File: src/rtl/jk_pkg.sv
// Shared JK command encoding for the counter and its flip-flop cells.
// Latency: n/a (types and constants only).
// Backpressure: n/a.
package jk_pkg;

    // {J,K} command presented to one flipJK cell
    typedef logic [1:0] jk_cmd_t;

    localparam jk_cmd_t JK_HOLD = 2'b00;
    localparam jk_cmd_t JK_RST  = 2'b01;
    localparam jk_cmd_t JK_SET  = 2'b10;
    localparam jk_cmd_t JK_TOG  = 2'b11;

endpackage

File: src/rtl/jk_counter_flipjk.sv
// Single JK flip-flop cell with enable; holds one bit of counter state.
// Latency: Q updates on the rising CLK edge after J/K are presented.
// Backpressure: none; EN low freezes the cell.
module flipJK
    import jk_pkg::*;
(
    input  logic CLK,
    input  logic RESET,
    input  logic EN,
    input  logic J,
    input  logic K,
    output logic Q
);

    // JK state update: hold / reset / set / toggle, async clear on RESET
    always_ff @(posedge CLK or posedge RESET) begin
        if (RESET) begin
            Q <= 1'b0;
        end else if (EN) begin
            case (jk_cmd_t'({J, K}))
                JK_HOLD: Q <= Q;
                JK_RST:  Q <= 1'b0;
                JK_SET:  Q <= 1'b1;
                JK_TOG:  Q <= ~Q;
                default: Q <= Q;
            endcase
        end
    end

endmodule

File: src/rtl/jk_counter.sv
// Modulo-MODULUS up/down counter with clamped parallel load, state held in flipJK cells.
// Latency: Q follows the command one CLK edge later; TC is combinational; WRAP lags TC by one edge.
// Backpressure: none; EN low holds the count, LOAD overrides EN.
module jk_counter
    import jk_pkg::*;
#(
    parameter int WIDTH   = 4,
    parameter int MODULUS = 10
) (
    input  logic             CLK,
    input  logic             RESET,
    input  logic             EN,
    input  logic             UP,
    input  logic             LOAD,
    input  logic [WIDTH-1:0] D,
    output logic [WIDTH-1:0] Q,
    output logic             TC,
    output logic             WRAP
);

    localparam logic [WIDTH-1:0] MAXV = WIDTH'(MODULUS - 1);
    // one extra bit so MODULUS == 2**WIDTH is still representable
    localparam logic [WIDTH:0]   MODW = (WIDTH + 1)'(MODULUS);

    logic [WIDTH-1:0]    nxt;
    logic [WIDTH-1:0]    tog;
    jk_cmd_t [WIDTH-1:0] cmd;

    // Next count: LOAD (clamped) beats EN, EN beats hold; the boundary test comes
    // before the +/-1 so no out-of-range value is produced, and any stray
    // out-of-range state recovers to 0 on the next up-count.
    always_comb begin
        nxt = Q;
        if (LOAD) begin
            nxt = ({1'b0, D} < MODW) ? D : MAXV;
        end else if (EN) begin
            if (UP) begin
                nxt = (Q >= MAXV) ? '0 : Q + 1'b1;
            end else begin
                nxt = (Q == '0) ? MAXV : Q - 1'b1;
            end
        end
    end

    // Toggle encoding: only changing bits get JK=11, all others JK=00
    always_comb begin
        tog = Q ^ nxt;
        for (int i = 0; i < WIDTH; i++) begin
            cmd[i] = tog[i] ? JK_TOG : JK_HOLD;
        end
    end

    for (genvar g = 0; g < WIDTH; g++) begin : g_bit
        flipJK u_bit (
            .CLK   (CLK),
            .RESET (RESET),
            .EN    (1'b1),
            .J     (cmd[g][1]),
            .K     (cmd[g][0]),
            .Q     (Q[g])
        );
    end

    assign TC = EN & ~LOAD & (UP ? (Q == MAXV) : (Q == '0));

    // Registered wrap pulse: high for the cycle after an edge taken with TC set
    always_ff @(posedge CLK or posedge RESET) begin
        if (RESET) begin
            WRAP <= 1'b0;
        end else begin
            WRAP <= TC;
        end
    end

endmodule

File: config.mk
export PLATFORM = asap7
export DESIGN_NAME = jk_counter
export DESIGN_NICKNAME = d
export VERILOG_FILES = /design/src/rtl/jk_pkg.sv /design/src/rtl/jk_counter_flipjk.sv /design/src/rtl/jk_counter.sv
export SDC_FILE = /design/constraint.sdc
export NUM_CORES = 1
export LEC_CHECK = 0
export BUFFER_PORTS_ARGS = -buffer_cell BUFx2_ASAP7_75t_R
export CORE_MARGIN = 1
export CORE_UTILIZATION = 33
export CORNER = BC
export CTS_BUF_LIST = BUFx2_ASAP7_75t_R
export DETAILED_ROUTE_END_ITERATION = 12
export PLACE_DENSITY = 0.54
export SYNTH_ARGS = -nofsm -noshare
export SYNTH_HDL_FRONTEND = slang
export SYNTH_HIERARCHICAL = 1
export SYNTH_MINIMUM_KEEP_SIZE = 0
export SYNTH_SLANG_ARGS = --single-unit
File: constraint.sdc
# times in ps, capacitances in fF
create_clock -name CLK -period 210 [get_ports CLK]
set_input_delay 42 -clock CLK [delete_from_list [all_inputs] [get_ports CLK]]
set_output_delay 42 -clock CLK [all_outputs]
set_load 3 [all_outputs]
File: asap7_excerpts/config.mk
# From asap7/config.mk (excerpt)
# The design's config.mk overrides what is set with ?=.
export DONT_USE_CELLS          = *x1p*_ASAP7* *xp*_ASAP7*
export DONT_USE_CELLS          += SDF* ICG*
export MIN_ROUTING_LAYER       ?= M2
export MIN_CLK_ROUTING_LAYER   ?= M4
export MAX_ROUTING_LAYER       ?= M7
File: asap7_excerpts/tech.lef
# From asap7/lef/asap7_tech_1x_201209.lef (excerpt)
LAYER M2
  TYPE ROUTING ;
  DIRECTION HORIZONTAL ;
  WIDTH 0.018 ;
  PITCH 0.045 0.036 ;
END M2
LAYER M3
  TYPE ROUTING ;
  DIRECTION VERTICAL ;
  PITCH 0.036 ;
  WIDTH 0.018 ;
END M3
LAYER M4
  TYPE ROUTING ;
  DIRECTION HORIZONTAL ;
  PITCH 0.048 ;
  WIDTH 0.024 ;
END M4
LAYER M5
  TYPE ROUTING ;
  DIRECTION VERTICAL ;
  PITCH 0.048 ;
  WIDTH 0.024 ;
END M5
LAYER M6
  TYPE ROUTING ;
  DIRECTION HORIZONTAL ;
  PITCH 0.064 ;
  WIDTH 0.032 ;
END M6
LAYER M7
  TYPE ROUTING ;
  DIRECTION VERTICAL ;
  PITCH 0.064 ;
  WIDTH 0.032 ;
  TYPE ROUTING ;
  DIRECTION VERTICAL ;
END M7
# From asap7/lef/asap7sc7p5t_28_R_1x_220121a.lef (excerpt)
SITE asap7sc7p5t
  CLASS CORE ;
  SIZE 0.054 BY 0.270 ;
END asap7sc7p5t
File: asap7_excerpts/setRC.tcl
# From asap7/setRC.tcl (excerpt)
# kohm/um and fF/um, for estimates until the routed wires are extracted.
set_layer_rc -layer M2 -resistance 4.62311E-02 -capacitance 1.84542E-01
set_layer_rc -layer M3 -resistance 3.63251E-02 -capacitance 1.53955E-01
set_layer_rc -layer M4 -resistance 2.03083E-02 -capacitance 1.89434E-01
set_layer_rc -layer M5 -resistance 1.93005E-02 -capacitance 1.71593E-01
set_layer_rc -layer M6 -resistance 1.18619E-02 -capacitance 1.76146E-01
set_layer_rc -layer M7 -resistance 1.25311E-02 -capacitance 1.47030E-01
set_wire_rc -signal -resistance 3.23151E-02 -capacitance 1.73323E-01
set_wire_rc -clock -resistance 5.13971E-02 -capacitance 1.44549E-01
File: asap7_excerpts/cells.lib
/* Parts of the Liberty data used for synthesis and timing (excerpt, values as in the source). It
   holds, for a selection of cell families, the type with the most instances after synthesis (run
   1). It also covers part of the worst setup path after synthesis (run 1). Some of that path's arcs
   have their delay table, in full. Of an arc's conditions, only those that set its delay on the
   path are kept. Units and nominal conditions, the same in each file, are given once. Everything
   else is left out. */
/* asap7/lib/NLDM/asap7sc7p5t_AO_RVT_FF_nldm_211120.lib.gz */
library (asap7sc7p5t_AO_RVT_FF_nldm_211120) {
  delay_model : table_lookup;
  capacitive_load_unit (1,ff);
  leakage_power_unit : "1pW";
  time_unit : "1ps";
  voltage_unit : "1V";
  input_threshold_pct_fall : 50;
  input_threshold_pct_rise : 50;
  nom_temperature : 0;
  nom_voltage : 0.77;
  output_threshold_pct_fall : 50;
  output_threshold_pct_rise : 50;
  slew_lower_threshold_pct_fall : 10;
  slew_lower_threshold_pct_rise : 10;
  slew_upper_threshold_pct_fall : 90;
  slew_upper_threshold_pct_rise : 90;
  operating_conditions (PVT_0P77V_0C) {
    process : 1;
    temperature : 0;
    voltage : 0.77;
  }
  lu_table_template (delay_template_7x7_x1) {
    variable_1 : input_net_transition;
    variable_2 : total_output_net_capacitance;
  }
  cell (AO21x2_ASAP7_75t_R) {
    area : 0.10206;
    pin (Y) {
      direction : output;
      function : "(A1 * A2) + (B)";
      timing () {
        related_pin : "B";
        timing_sense : positive_unate;
        timing_type : combinational;
        when : "(!A1 * A2)";
        cell_rise (delay_template_7x7_x1) {
          index_1 ("5, 10, 20, 40, 80, 160, 320");
          index_2 ("1.44, 2.88, 5.76, 11.52, 23.04, 46.08, 92.16");
          values ( \
            "11.8225, 14.0856, 18.1421, 25.875, 41.1293, 71.5359, 132.269", \
            "13.3961, 15.6574, 19.7166, 27.4601, 42.7185, 73.1292, 133.864", \
            "15.9764, 18.2653, 22.3374, 30.0745, 45.3483, 75.7634, 136.507", \
            "19.4953, 21.8314, 25.9568, 33.7272, 49.038, 79.4501, 140.198", \
            "23.9711, 26.4113, 30.6222, 38.3914, 53.7344, 84.267, 144.957", \
            "29.3924, 32.0813, 36.4641, 44.2767, 59.5077, 89.9553, 150.651", \
            "35.201, 38.3243, 43.0847, 51.0984, 66.3452, 96.8847, 157.531" \
          );
        }
      }
    }
    pin (A1) {
      direction : input;
      capacitance : 0.619635;
    }
    pin (A2) {
      direction : input;
      capacitance : 0.635558;
    }
    pin (B) {
      direction : input;
      capacitance : 0.635811;
    }
  }
}
/* asap7/lib/NLDM/asap7sc7p5t_INVBUF_RVT_FF_nldm_220122.lib.gz */
library (asap7sc7p5t_INVBUF_RVT_FF_nldm_211120) {
  cell (INVx1_ASAP7_75t_R) {
    area : 0.04374;
    leakage_power () {
      value : 32.6162;
    }
    pin (Y) {
      direction : output;
      function : "!A";
    }
    pin (A) {
      direction : input;
      capacitance : 0.683716;
    }
  }
}
/* asap7/lib/NLDM/asap7sc7p5t_OA_RVT_FF_nldm_211120.lib.gz */
library (asap7sc7p5t_OA_RVT_FF_nldm_211120) {
  cell (OA21x2_ASAP7_75t_R) {
    area : 0.10206;
    leakage_power () {
      value : 118.393;
    }
    pin (Y) {
      direction : output;
      function : "(A1 * B) + (A2 * B)";
    }
    pin (A1) {
      direction : input;
      capacitance : 0.618357;
    }
    pin (A2) {
      direction : input;
      capacitance : 0.64849;
    }
    pin (B) {
      direction : input;
      capacitance : 0.636321;
    }
  }
}
/* asap7/lib/NLDM/asap7sc7p5t_SIMPLE_RVT_FF_nldm_211120.lib.gz */
library (asap7sc7p5t_SIMPLE_RVT_FF_nldm_250407) {
  lu_table_template (delay_template_7x7) {
    variable_1 : input_net_transition;
    variable_2 : total_output_net_capacitance;
  }
  cell (AND3x1_ASAP7_75t_R) {
    area : 0.08748;
    cell_leakage_power : 64.4823;
    leakage_power () {
      value : 64.4823;
    }
    pin (Y) {
      direction : output;
      function : "(A * B * C)";
      timing () {
        related_pin : "B";
        timing_sense : positive_unate;
        timing_type : combinational;
        cell_rise (delay_template_7x7) {
          index_1 ("5, 10, 20, 40, 80, 160, 320");
          index_2 ("0.72, 1.44, 2.88, 5.76, 11.52, 23.04, 46.08");
          values ( \
            "16.7725, 19.377, 23.8259, 31.8249, 47.072, 77.2787, 137.556", \
            "17.7186, 20.3156, 24.7689, 32.771, 48.0234, 78.2219, 138.515", \
            "19.5793, 22.1907, 26.653, 34.652, 49.9277, 80.1295, 140.418", \
            "22.2795, 24.9614, 29.5257, 37.6974, 53.023, 83.2383, 143.532", \
            "26.2325, 28.9676, 33.5729, 41.7565, 57.2065, 87.5833, 147.897", \
            "31.7725, 34.6854, 39.4779, 47.7063, 63.1082, 93.4879, 153.993", \
            "39.2848, 42.629, 47.7858, 56.3258, 71.9671, 102.407, 162.912" \
          );
        }
      }
    }
    pin (A) {
      direction : input;
      capacitance : 0.653322;
    }
    pin (B) {
      direction : input;
      capacitance : 0.612447;
    }
    pin (C) {
      direction : input;
      capacitance : 0.645417;
    }
  }
  cell (NAND2x1_ASAP7_75t_R) {
    area : 0.08748;
    cell_leakage_power : 73.0228;
    leakage_power () {
      value : 73.0228;
    }
    pin (Y) {
      direction : output;
      function : "(!A) + (!B)";
    }
    pin (A) {
      direction : input;
      capacitance : 1.07898;
    }
    pin (B) {
      direction : input;
      capacitance : 1.08055;
    }
  }
}
/* asap7/lib/NLDM/asap7sc7p5t_SEQ_RVT_FF_nldm_220123.lib */
library (asap7sc7p5t_SEQ_RVT_FF_nldm_220123) {
  lu_table_template (delay_template_7x7) {
    variable_1 : input_net_transition;
    variable_2 : total_output_net_capacitance;
  }
  cell (DFFASRHQNx1_ASAP7_75t_R) {
    area : 0.37908;
    pin (QN) {
      direction : output;
      function : "IQN";
      timing () {
        related_pin : "CLK";
        timing_sense : non_unate;
        timing_type : rising_edge;
        cell_fall (delay_template_7x7) {
          index_1 ("5, 10, 20, 40, 80, 160, 320");
          index_2 ("0.72, 1.44, 2.88, 5.76, 11.52, 23.04, 46.08");
          values ( \
            "36.5224, 40.4407, 46.7566, 56.3899, 71.9257, 99.6584, 153.253", \
            "38.0546, 41.9779, 48.2945, 57.9249, 73.4601, 101.169, 154.744", \
            "40.8568, 44.7739, 51.0991, 60.73, 76.2625, 103.966, 157.508", \
            "45.0069, 48.9207, 55.2367, 64.8754, 80.4174, 108.155, 161.747", \
            "50.5199, 54.4289, 60.7485, 70.3828, 85.9414, 113.695, 167.257", \
            "57.7569, 61.6462, 67.9493, 77.5765, 93.1119, 120.851, 174.49", \
            "66.8251, 70.6945, 76.9778, 86.5942, 102.135, 129.85, 183.41" \
          );
        }
      }
    }
    pin (CLK) {
      direction : input;
      capacitance : 0.503152;
    }
    pin (D) {
      direction : input;
      capacitance : 0.623429;
    }
    pin (RESETN) {
      direction : input;
      capacitance : 0.802909;
    }
    pin (SETN) {
      direction : input;
      capacitance : 1.16446;
    }
    ff (IQN,IQNN) {
      clear : "!SETN";
      clocked_on : "CLK";
      next_state : "!D";
      preset : "!RESETN";
    }
  }
}
# Use of the excerpt's cells after synthesis (run 1)
# synth_cell_usage
cell,n,area_um2
INVx1,15,0.656
NAND2x1,9,0.787
OA21x2,7,0.714
AND3x1,6,0.525
DFFASRHQNx1,5,1.895
AO21x2,4,0.408
types not in the excerpt (25),56,5.817
all cells,102,10.804

# Slew, load and delay along the worst setup path after synthesis (run 1)
# Ideal clock, no wire load.
# synth_path_start
path_type,register to register
launch_clock_arrival_ps,0.0
# synth_arcs
cell,arc,edges,input_transition_ps,fanout,output_load_fF,cell_delay_ps,out_arrival_ps
DFFASRHQNx1,CLK -> QN,rise -> fall,0.0,2,1.97,41.2,41.2
INVx2,A -> Y,fall -> rise,21.9,5,5.93,16.6,57.8
BUFx3,A -> Y,rise -> rise,21.9,10,7.21,22.1,79.9
AND4x1,A -> Y,rise -> rise,17.7,2,1.85,26.4,106.3
OA21x2,A1 -> Y,rise -> rise,17.1,1,0.97,18.4,124.8
OA31x2,A2 -> Y,rise -> rise,7.6,1,0.65,18.6,143.4
OA22x2,A2 -> Y,rise -> rise,7.5,2,1.69,17.3,160.7
AND3x1,B -> Y,rise -> rise,9.4,1,0.63,17.3,178.0
AO21x2,B -> Y,rise -> rise,8.9,1,0.62,11.8,189.8
# synth_capture
t_arrival_ps,189.8
required_ps,195.4
path_slack_ps,5.6

==> results of run 1 <==
-- worst paths after layout --
check,start,to,slack (ps),cells after the start
setup / recovery,g_bit[3].u_bit/Q,TC,3,6
hold / removal,RESET,WRAP,16,2
setup reg to reg,g_bit[3].u_bit/Q,g_bit[2].u_bit/Q,3,9
hold reg to reg,g_bit[2].u_bit/Q,g_bit[2].u_bit/Q,58,2
max in group asynchronous,RESET,g_bit[3].u_bit/Q,181,2
min in group CLK,g_bit[2].u_bit/Q,g_bit[2].u_bit/Q,58,2
-- metrics by stage --
step	setup WS (ps)	TNS (ps)	area, um^2
floorplan	5.61	0	11.2
global placement	9.71	0	13.3
detailed placement	9.20	0	13.3
CTS	0.130	0	14.0
global route	-2.24	-3.91	14.5
finish	2.52	0	14.5
-- per-layer routing --
metal	up-vias	GRT usage (%)
M1	393	-
M5	0	2.50
M7	-	0
M3	44	10.1
M4	11	1.26
M6	0	0
M2	479	10.2
-- power by group --
group          total [uW]  switching (uW)  leakage, uW  internal [uW]
combinational         375             185      0.00712            190
sequential           68.8            12.8     0.000564           56.0
clock                41.1            16.1     0.000174           25.0
total                 485             214      0.00786            271
-- registers in the layout, indices dropped and copies added, names as in the netlist --
signal and cells:
g_bit.u_bit/Q 4, WRAP 1
-- worst max-delay path, stage by stage (launching register included) --
cell         delay, ps
DFFASRHQNx1         45
INVx2               11
BUFx6f              15
OR3x1               21
OAI21x1              6
AND3x1              22
BUFx3               17
-- cells by family after synthesis --
family / Yosys count
xor+xnor: 2
buf+inv: 27
flops: 5
simple gates: 33
compound gates: 30
other cells: 5
-- layout make-up --
cell class                      count  share of cell area, %
Timing Repair Buffer               30                   17.4
Tie cell                           13                   3.92
Sequential cell                     5                   13.1
Inverter                           21                   7.24
Multi-Input combinational cell     65                   48.3
Tap cell                           40                   8.05
Clock buffer                        4                   2.01
-- Yosys cell counts --
library cell / number
TIEHIx1: 5
OR3x1: 5
BUFx6f: 2
AO21x1: 6
OA21x2: 7
OA211x2: 2
AO22x1: 1
AND3x1: 6
NAND2x1: 9
INVx2: 5
BUFx3: 3
OA31x2: 2
BUFx4f: 1
OR2x4: 1
XNOR2x2: 1
INVx1: 15
NOR2x1: 2
AND4x1: 2
DFFASRHQNx1: 5
AO21x2: 4
OR4x1: 2
AND2x2: 3
OAI21x1: 3
NOR3x1: 1
OR5x1: 1
OA22x2: 2
INVx3: 1
AND4x2: 1
XNOR2x1: 1
AO31x2: 1
AOI21x1: 2
-- layout by cell type, fill, tap and decap left out, types with 2 or more instances in the layout --
master / Yosys / final
AND4x1: 2 / 2
TIEHIx1: 5 / 13
AND3x1: 6 / 6
OAI21x1: 3 / 3
OA22x2: 2 / 2
BUFx2: 0 / 17
BUFx3: 3 / 15
NAND2x1: 9 / 9
INVx1: 15 / 14
OR4x1: 2 / 2
INVx2: 5 / 5
OA211x2: 2 / 2
NOR2x1: 2 / 2
AND2x2: 3 / 3
AO21x2: 4 / 4
INVx3: 1 / 2
AO21x1: 6 / 6
OR3x1: 5 / 5
OA21x2: 7 / 7
OA31x2: 2 / 2
AOI21x1: 2 / 2
DFFASRHQNx1: 5 / 5
-- repair_timing --
item                                    4_1_cts  5_1_grt
pin swaps                                     3        3
endpoints found under the hold margin         0        0
endpoints found under the setup margin        1        3
gates resized for setup                       3        2
setup buffers                                 4        5
==> summary.md, run 1 <==
| Metric | Value |
|---|---|
| Dpl hpwl | `185 um` |
| Ys Warns | `36` |
| DR pass1 iterations | `2` |
| Adder-Cell Fraction of Synth Area | `0%` |
| CTS Buffer Depth | `2` |
| Pwr Total | `485 uW` |
| Worst clock skew | `1.37 ps` |
| Critical Path End Type | `output pin` |
| Slew Viols, Final | `0` |
| VDD IR max | `14100 uV` |
| Ant diodes | `0` |
| Post-Syn Instances | `102` |
| Least-Margin Pin Slew | `35.5 ps` |
| M2 wire length | `87 um` |
| Top Layer Used | `M5` |
| Yosys reg bits | `5` |
| Crit Path Max Fanout | `4` |
| Simple-Gate Fraction of Synth Area | `28.7%` |
| Iteration-0 DRC Markers | `12` |
| Leading area contributor after synthesis | `DFFASRHQNx1` |
| Routability cong. | `0.459` |
| Final core occ | `47.3%` |
| Core Footprint | `30.6 um^2` |
| XOR/XNOR Fraction of Synth Area | `3.10%` |
| GRT Residual Overflow | `0` |
| GRT Total Usage | `4.93%` |
| CTS buffer count | `3` |
| Largest family of logic cells by synthesized area | `compound AO/OA/AOI/OAI gates` |
| Largest net degree at the start of global routing | `15` |
| Vias per cell | `5.21` |
| RSZ-0062 raised after global routing | `yes` |
| WP data arrival | `165 ps` |
| Synth top area cells | `DFFASRHQNx1 18%, NAND2x1 7.3%, OA21x2 6.6%, INVx1 6.1%, AND3x1 4.9%` |
| F_max | `4820 MHz` |
| Drt drc | `0` |
| Worst min path class | `input port to asynchronous set/reset pin` |
| PD cells | `33500 mW/mm^2` |
| Worst slew margin | `88.9%` |
| Required @ worst endpoint | `168 ps` |
| Sequential Area | `1.90 um^2` |
| Worst setup SP type | `register` |
| Hold Violations, Final | `0` |
| Chip Height | `7.72 um` |
| Area of the multi-input gates | `7.00 um^2` |
| Clock-pin slew on the worst setup and hold paths | `10 ps` |
| DR WL M4 | `17 um` |
| Initial Util | `35.3%` |
| M3 routed WL | `109 um` |
| Routed wire length | `224 um` |
| Total number of vias | `927` |
| Worst hold slack | `15.9 ps` |
| Total of max-cap violations | `0` |
| Final Non-Filler Cells | `178` |
| CTS Sinks | `5` |
| I/O pin count | `15` |
| Number of global-route vias before repair | `885` |
| Die W | `7.72 um` |
| Yosys top cell area share | `17.5%` |
| Post-Syn Area per Cell | `0.106 um^2` |
| Final nets | `148` |
| Routed Antenna Nets | `0` |
| Post-synthesis compound-gate area fraction | `32.9%` |
| Hold Buf Count CTS | `0` |
| WL/cell | `1.26 um` |
| Cell Area, Synth | `10.8 um^2` |
| First-pass GRT wire length | `374 um` |
| Lkg Pwr | `0.00786 uW` |
| Post-Place Cells | `165` |
| Final worst path period need | `207 ps` |
| Status | `finished clean` |
| Filler Cell Count | `186` |
| Quantity of I/O buffers inserted on ports | `14` |
| Share of post-route cells with drive strength above 1 | `47.1%` |
| Worst skew pair latency | `27 ps` |
| Period utilization | `98.8%` |
| Area Overhead vs Synth | `34.1%` |
| Max H-tree Level | `1` |
| Die area | `59.6 um^2` |
| TritonCTS clock tree | `built` |
| Distinct cells, synth | `31` |
| Root Driver | `BUFx2` |
| Seq/Total Area, Yosys | `17.5%` |
| Critical setup path kind | `register to output pin` |
| Setup violators final | `0` |
| Rows | `20` |
(Power assumes the default switching activity.)
==> run 2, diff against run 1 <==
Clock period 210 ps to 200 ps, I/O delays scaled along.
==> run 2 against run 1 <==
The flow now finishes with violations (setup timing). Register-to-register slack got worse by 8 ps. Final cell count decreased by 1.7%. First-iteration DRC count unchanged. Core utilization decreased by 0.81 points. Design area decreased by 1.7%. Clock skew decreased by 0.11 ps. Wire length decreased by 5.4%. Clock-buffer cell count unchanged.
==> summary.md, run 2 (synthesis gave the netlist of run 1 again) <==
| Metric | Value |
|---|---|
| Status | `complete, but fails checks` |
| Violated checks | `setup timing` |
| CTS Buffer Depth | `2 (unchanged)` |
| WL/cell | `1.21 um (-3.7%)` |
| F_max | `4850 MHz` |
| Biggest register | `g_bit.u_bit/Q` |
| CP top delay family | `flip-flops` |
| Seq pwr share | `14.6% (+0.4 points)` |
| Post-route cell area | `14.2 um^2 (-1.7%)` |
| CTS buffer count | `3 (unchanged)` |
| Crit path buffers/inverters | `3 (unchanged)` |
| I/O pin count | `15 (unchanged)` |
| Slew Viols, Final | `0 (unchanged)` |
| R2r startpoint | `g_bit[3].u_bit/Q` |
| CP max-delay cell | `DFFASRHQNx1` |
| Ant diodes | `0 (unchanged)` |
| Root Driver | `BUFx2` |
| Worst hold slack | `15.0 ps (-0.963 ps)` |
| Final worst path period need | `206 ps` |
| Pwr Total | `505 uW (+4.0%)` |
| M2 wire length | `86 um (-1.1%)` |
| Clock power share | `8.3% (-0.2 points)` |
| Rows | `20 (unchanged)` |
| Die area | `59.6 um^2 (unchanged)` |
| M3 routed WL | `103 um (-5.5%)` |
| GRT Residual Overflow | `0 (unchanged)` |
| Max FFs per register | `4 (unchanged)` |
| VDD IR max | `11600 uV (-18%)` |
| Lkg Pwr | `0.00758 uW (-3.5%)` |
| Routed wire length | `212 um (-5.4%)` |
| Worst clock skew | `1.26 ps (-0.110 ps)` |
| Worst setup SP type | `register` |
| Least-Margin Pin Slew | `37.9 ps (+2.32 ps)` |
| Area Overhead vs Synth | `31.8%` |
| Cell Int Power | `283 uW (+4.3%)` |
| Final WS setup | `-6.39 ps (-8.91 ps)` |
| Largest net degree at the start of global routing | `12 (-3)` |
| Critical path destination | `TC` |
| Sw Ratio | `44.0% (-0.16 points)` |
| First-pass GRT wire length | `367 um (-1.9%)` |
| Critical Path End Type | `output pin` |
| Cell Chain, Critical Path | `INVx2 -> BUFx6f -> OR3x1 -> OAI21x1 -> AND3x1 -> BUFx3` |
| Core Footprint | `30.6 um^2 (unchanged)` |
| Top Layer Used | `M5` |
| Iteration-0 DRC Markers | `12 (unchanged)` |
| Routed Antenna Nets | `0 (unchanged)` |
| Crit Path Max Fanout | `5 (+1)` |
| CTS Sinks | `5 (unchanged)` |
| Initial Util | `35.3% (unchanged)` |
| Sw power | `222 uW (+3.7%)` |
| TritonCTS clock tree | `built` |
| GRT Total Usage | `4.75% (-0.18 points)` |
| Setup violators final | `3 (+3)` |
| Hold Violations, Final | `0 (unchanged)` |
| Routability cong. | `0.462 (+0.65%)` |
| Total of max-cap violations | `0 (unchanged)` |
| Clock-pin slew on the worst setup and hold paths | `9 ps (about the same)` |
| Top flop regs | `g_bit.u_bit/Q: 4 flops, WRAP: 1 flops` |
| Drt drc | `0 (unchanged)` |
| DP Area | `13.7 um^2 (+3.1%)` |
| Worst skew pair latency | `26 ps (about the same)` |
| Worst min path class | `input port to asynchronous set/reset pin` |
| PD cells | `35400 mW/mm^2 (+5.8%)` |
| Quantity of I/O buffers inserted on ports | `14 (unchanged)` |
| Dpl hpwl | `175 um (-5.6%)` |
| CP startpoint | `g_bit[3].u_bit/Q` |
| WP data arrival | `166 ps (about the same)` |
| FF-to-FF setup slack | `-5 ps (-8 ps)` |
| Slowest stage delay, CP | `45 ps (about the same)` |
| Chip Height | `7.72 um (unchanged)` |
| Die W | `7.72 um (unchanged)` |
| Vias per cell | `5.32 (+2.2%)` |
| Setup TNS | `-14.4 ps (-14.4 ps)` |
| Worst slew margin | `88.2% (-0.72 points)` |
| Most frequent cells in the layout | `17 x BUFx2, 15 x INVx1, 13 x TIEHIx1` |
| Commonest non-fill, non-tap cell in the layout | `BUFx2` |
| DR pass1 iterations | `2 (unchanged)` |
| Required @ worst endpoint | `160 ps (-8 ps)` |
| Final nets | `145 (-2.0%)` |
| Total number of vias | `931 (+0.43%)` |
| Number of global-route vias before repair | `910 (+2.8%)` |
| Max H-tree Level | `1 (unchanged)` |
| Filler Cell Count | `179 (-3.8%)` |
| Hold Buf Count CTS | `0 (unchanged)` |
| Period utilization | `103%` |
| DR WL M4 | `11 um (-35%)` |
| Reg2reg path depth | `9 (unchanged)` |
| Crit path depth | `6 (unchanged)` |
| Critical setup path kind | `register to output pin` |
| Share of post-route cells with drive strength above 1 | `45.9% (-1.2 points)` |
| FF-to-FF End | `g_bit[2].u_bit/Q` |
| RSZ-0062 raised after global routing | `yes` |
| Comb power frac | `77.0% (-0.3 points)` |
[run 2: how the worst min path moves through the flow]
stage           from                to  slack, ps
6_report       RESET  g_bit[0].u_bit/Q         15
4_1_cts        RESET  g_bit[0].u_bit/Q         15
3_5_place_dp   RESET  g_bit[0].u_bit/Q         44
3_3_place_gp   RESET  g_bit[0].u_bit/Q         43
2_1_floorplan  RESET              WRAP         26
5_1_grt        RESET  g_bit[0].u_bit/Q         14
[run 2: metrics by stage]
| step | instances | utilization, % | setup WS [ps] |
|---|---|---|---|
| after detailed placement | 169 | 44.7 | 0.772 |
| after CTS | 175 | 46.3 | -6.13 |
| after global routing | 175 | 46.5 | -12.1 |
| after global placement | 169 | 44.7 | 1.49 |
| final | 175 | 46.5 | -6.39 |
| after floorplan | 110 | - | -0.839 |
[run 2: what timing repair did]
item | in CTS | in global routing
gates resized for setup | 1 | 4
endpoints found under the setup margin | 2 | 4
pin swaps | 2 | 0
setup buffers | 2 | 0
[run 2: final cells by class]
type	count	area (um^2)	share of cell area, %
tap	40	1.17	8.19
inverter	21	1.05	7.37
multi-input combinational	65	7.01	49.2
timing repair buffer	27	2.26	15.9
tie	13	0.569	3.99
clock buffer	4	0.292	2.05
sequential	5	1.90	13.3
[run 2: layer usage]
metal / GRT usage (%) / vias to the layer above
M1: - / 387
M2: 10.4 / 500
M3: 9.48 / 35
M4: 0.491 / 9
M5: 2.86 / 0
M6: 0 / 0
M7: 0 / -
[run 2: power groups by stage]
| stage | combinational (uW) | sequential, uW | clock [uW] |
|---|---|---|---|
| global route | 407 | 75.0 | 44.8 |
| finish | 389 | 73.9 | 42.0 |
| global placement | 371 | 73.0 | 0 |
| CTS | 385 | 72.3 | 43.0 |
| detailed placement | 372 | 72.5 | 0 |
| floorplan | 316 | 71.0 | 0 |
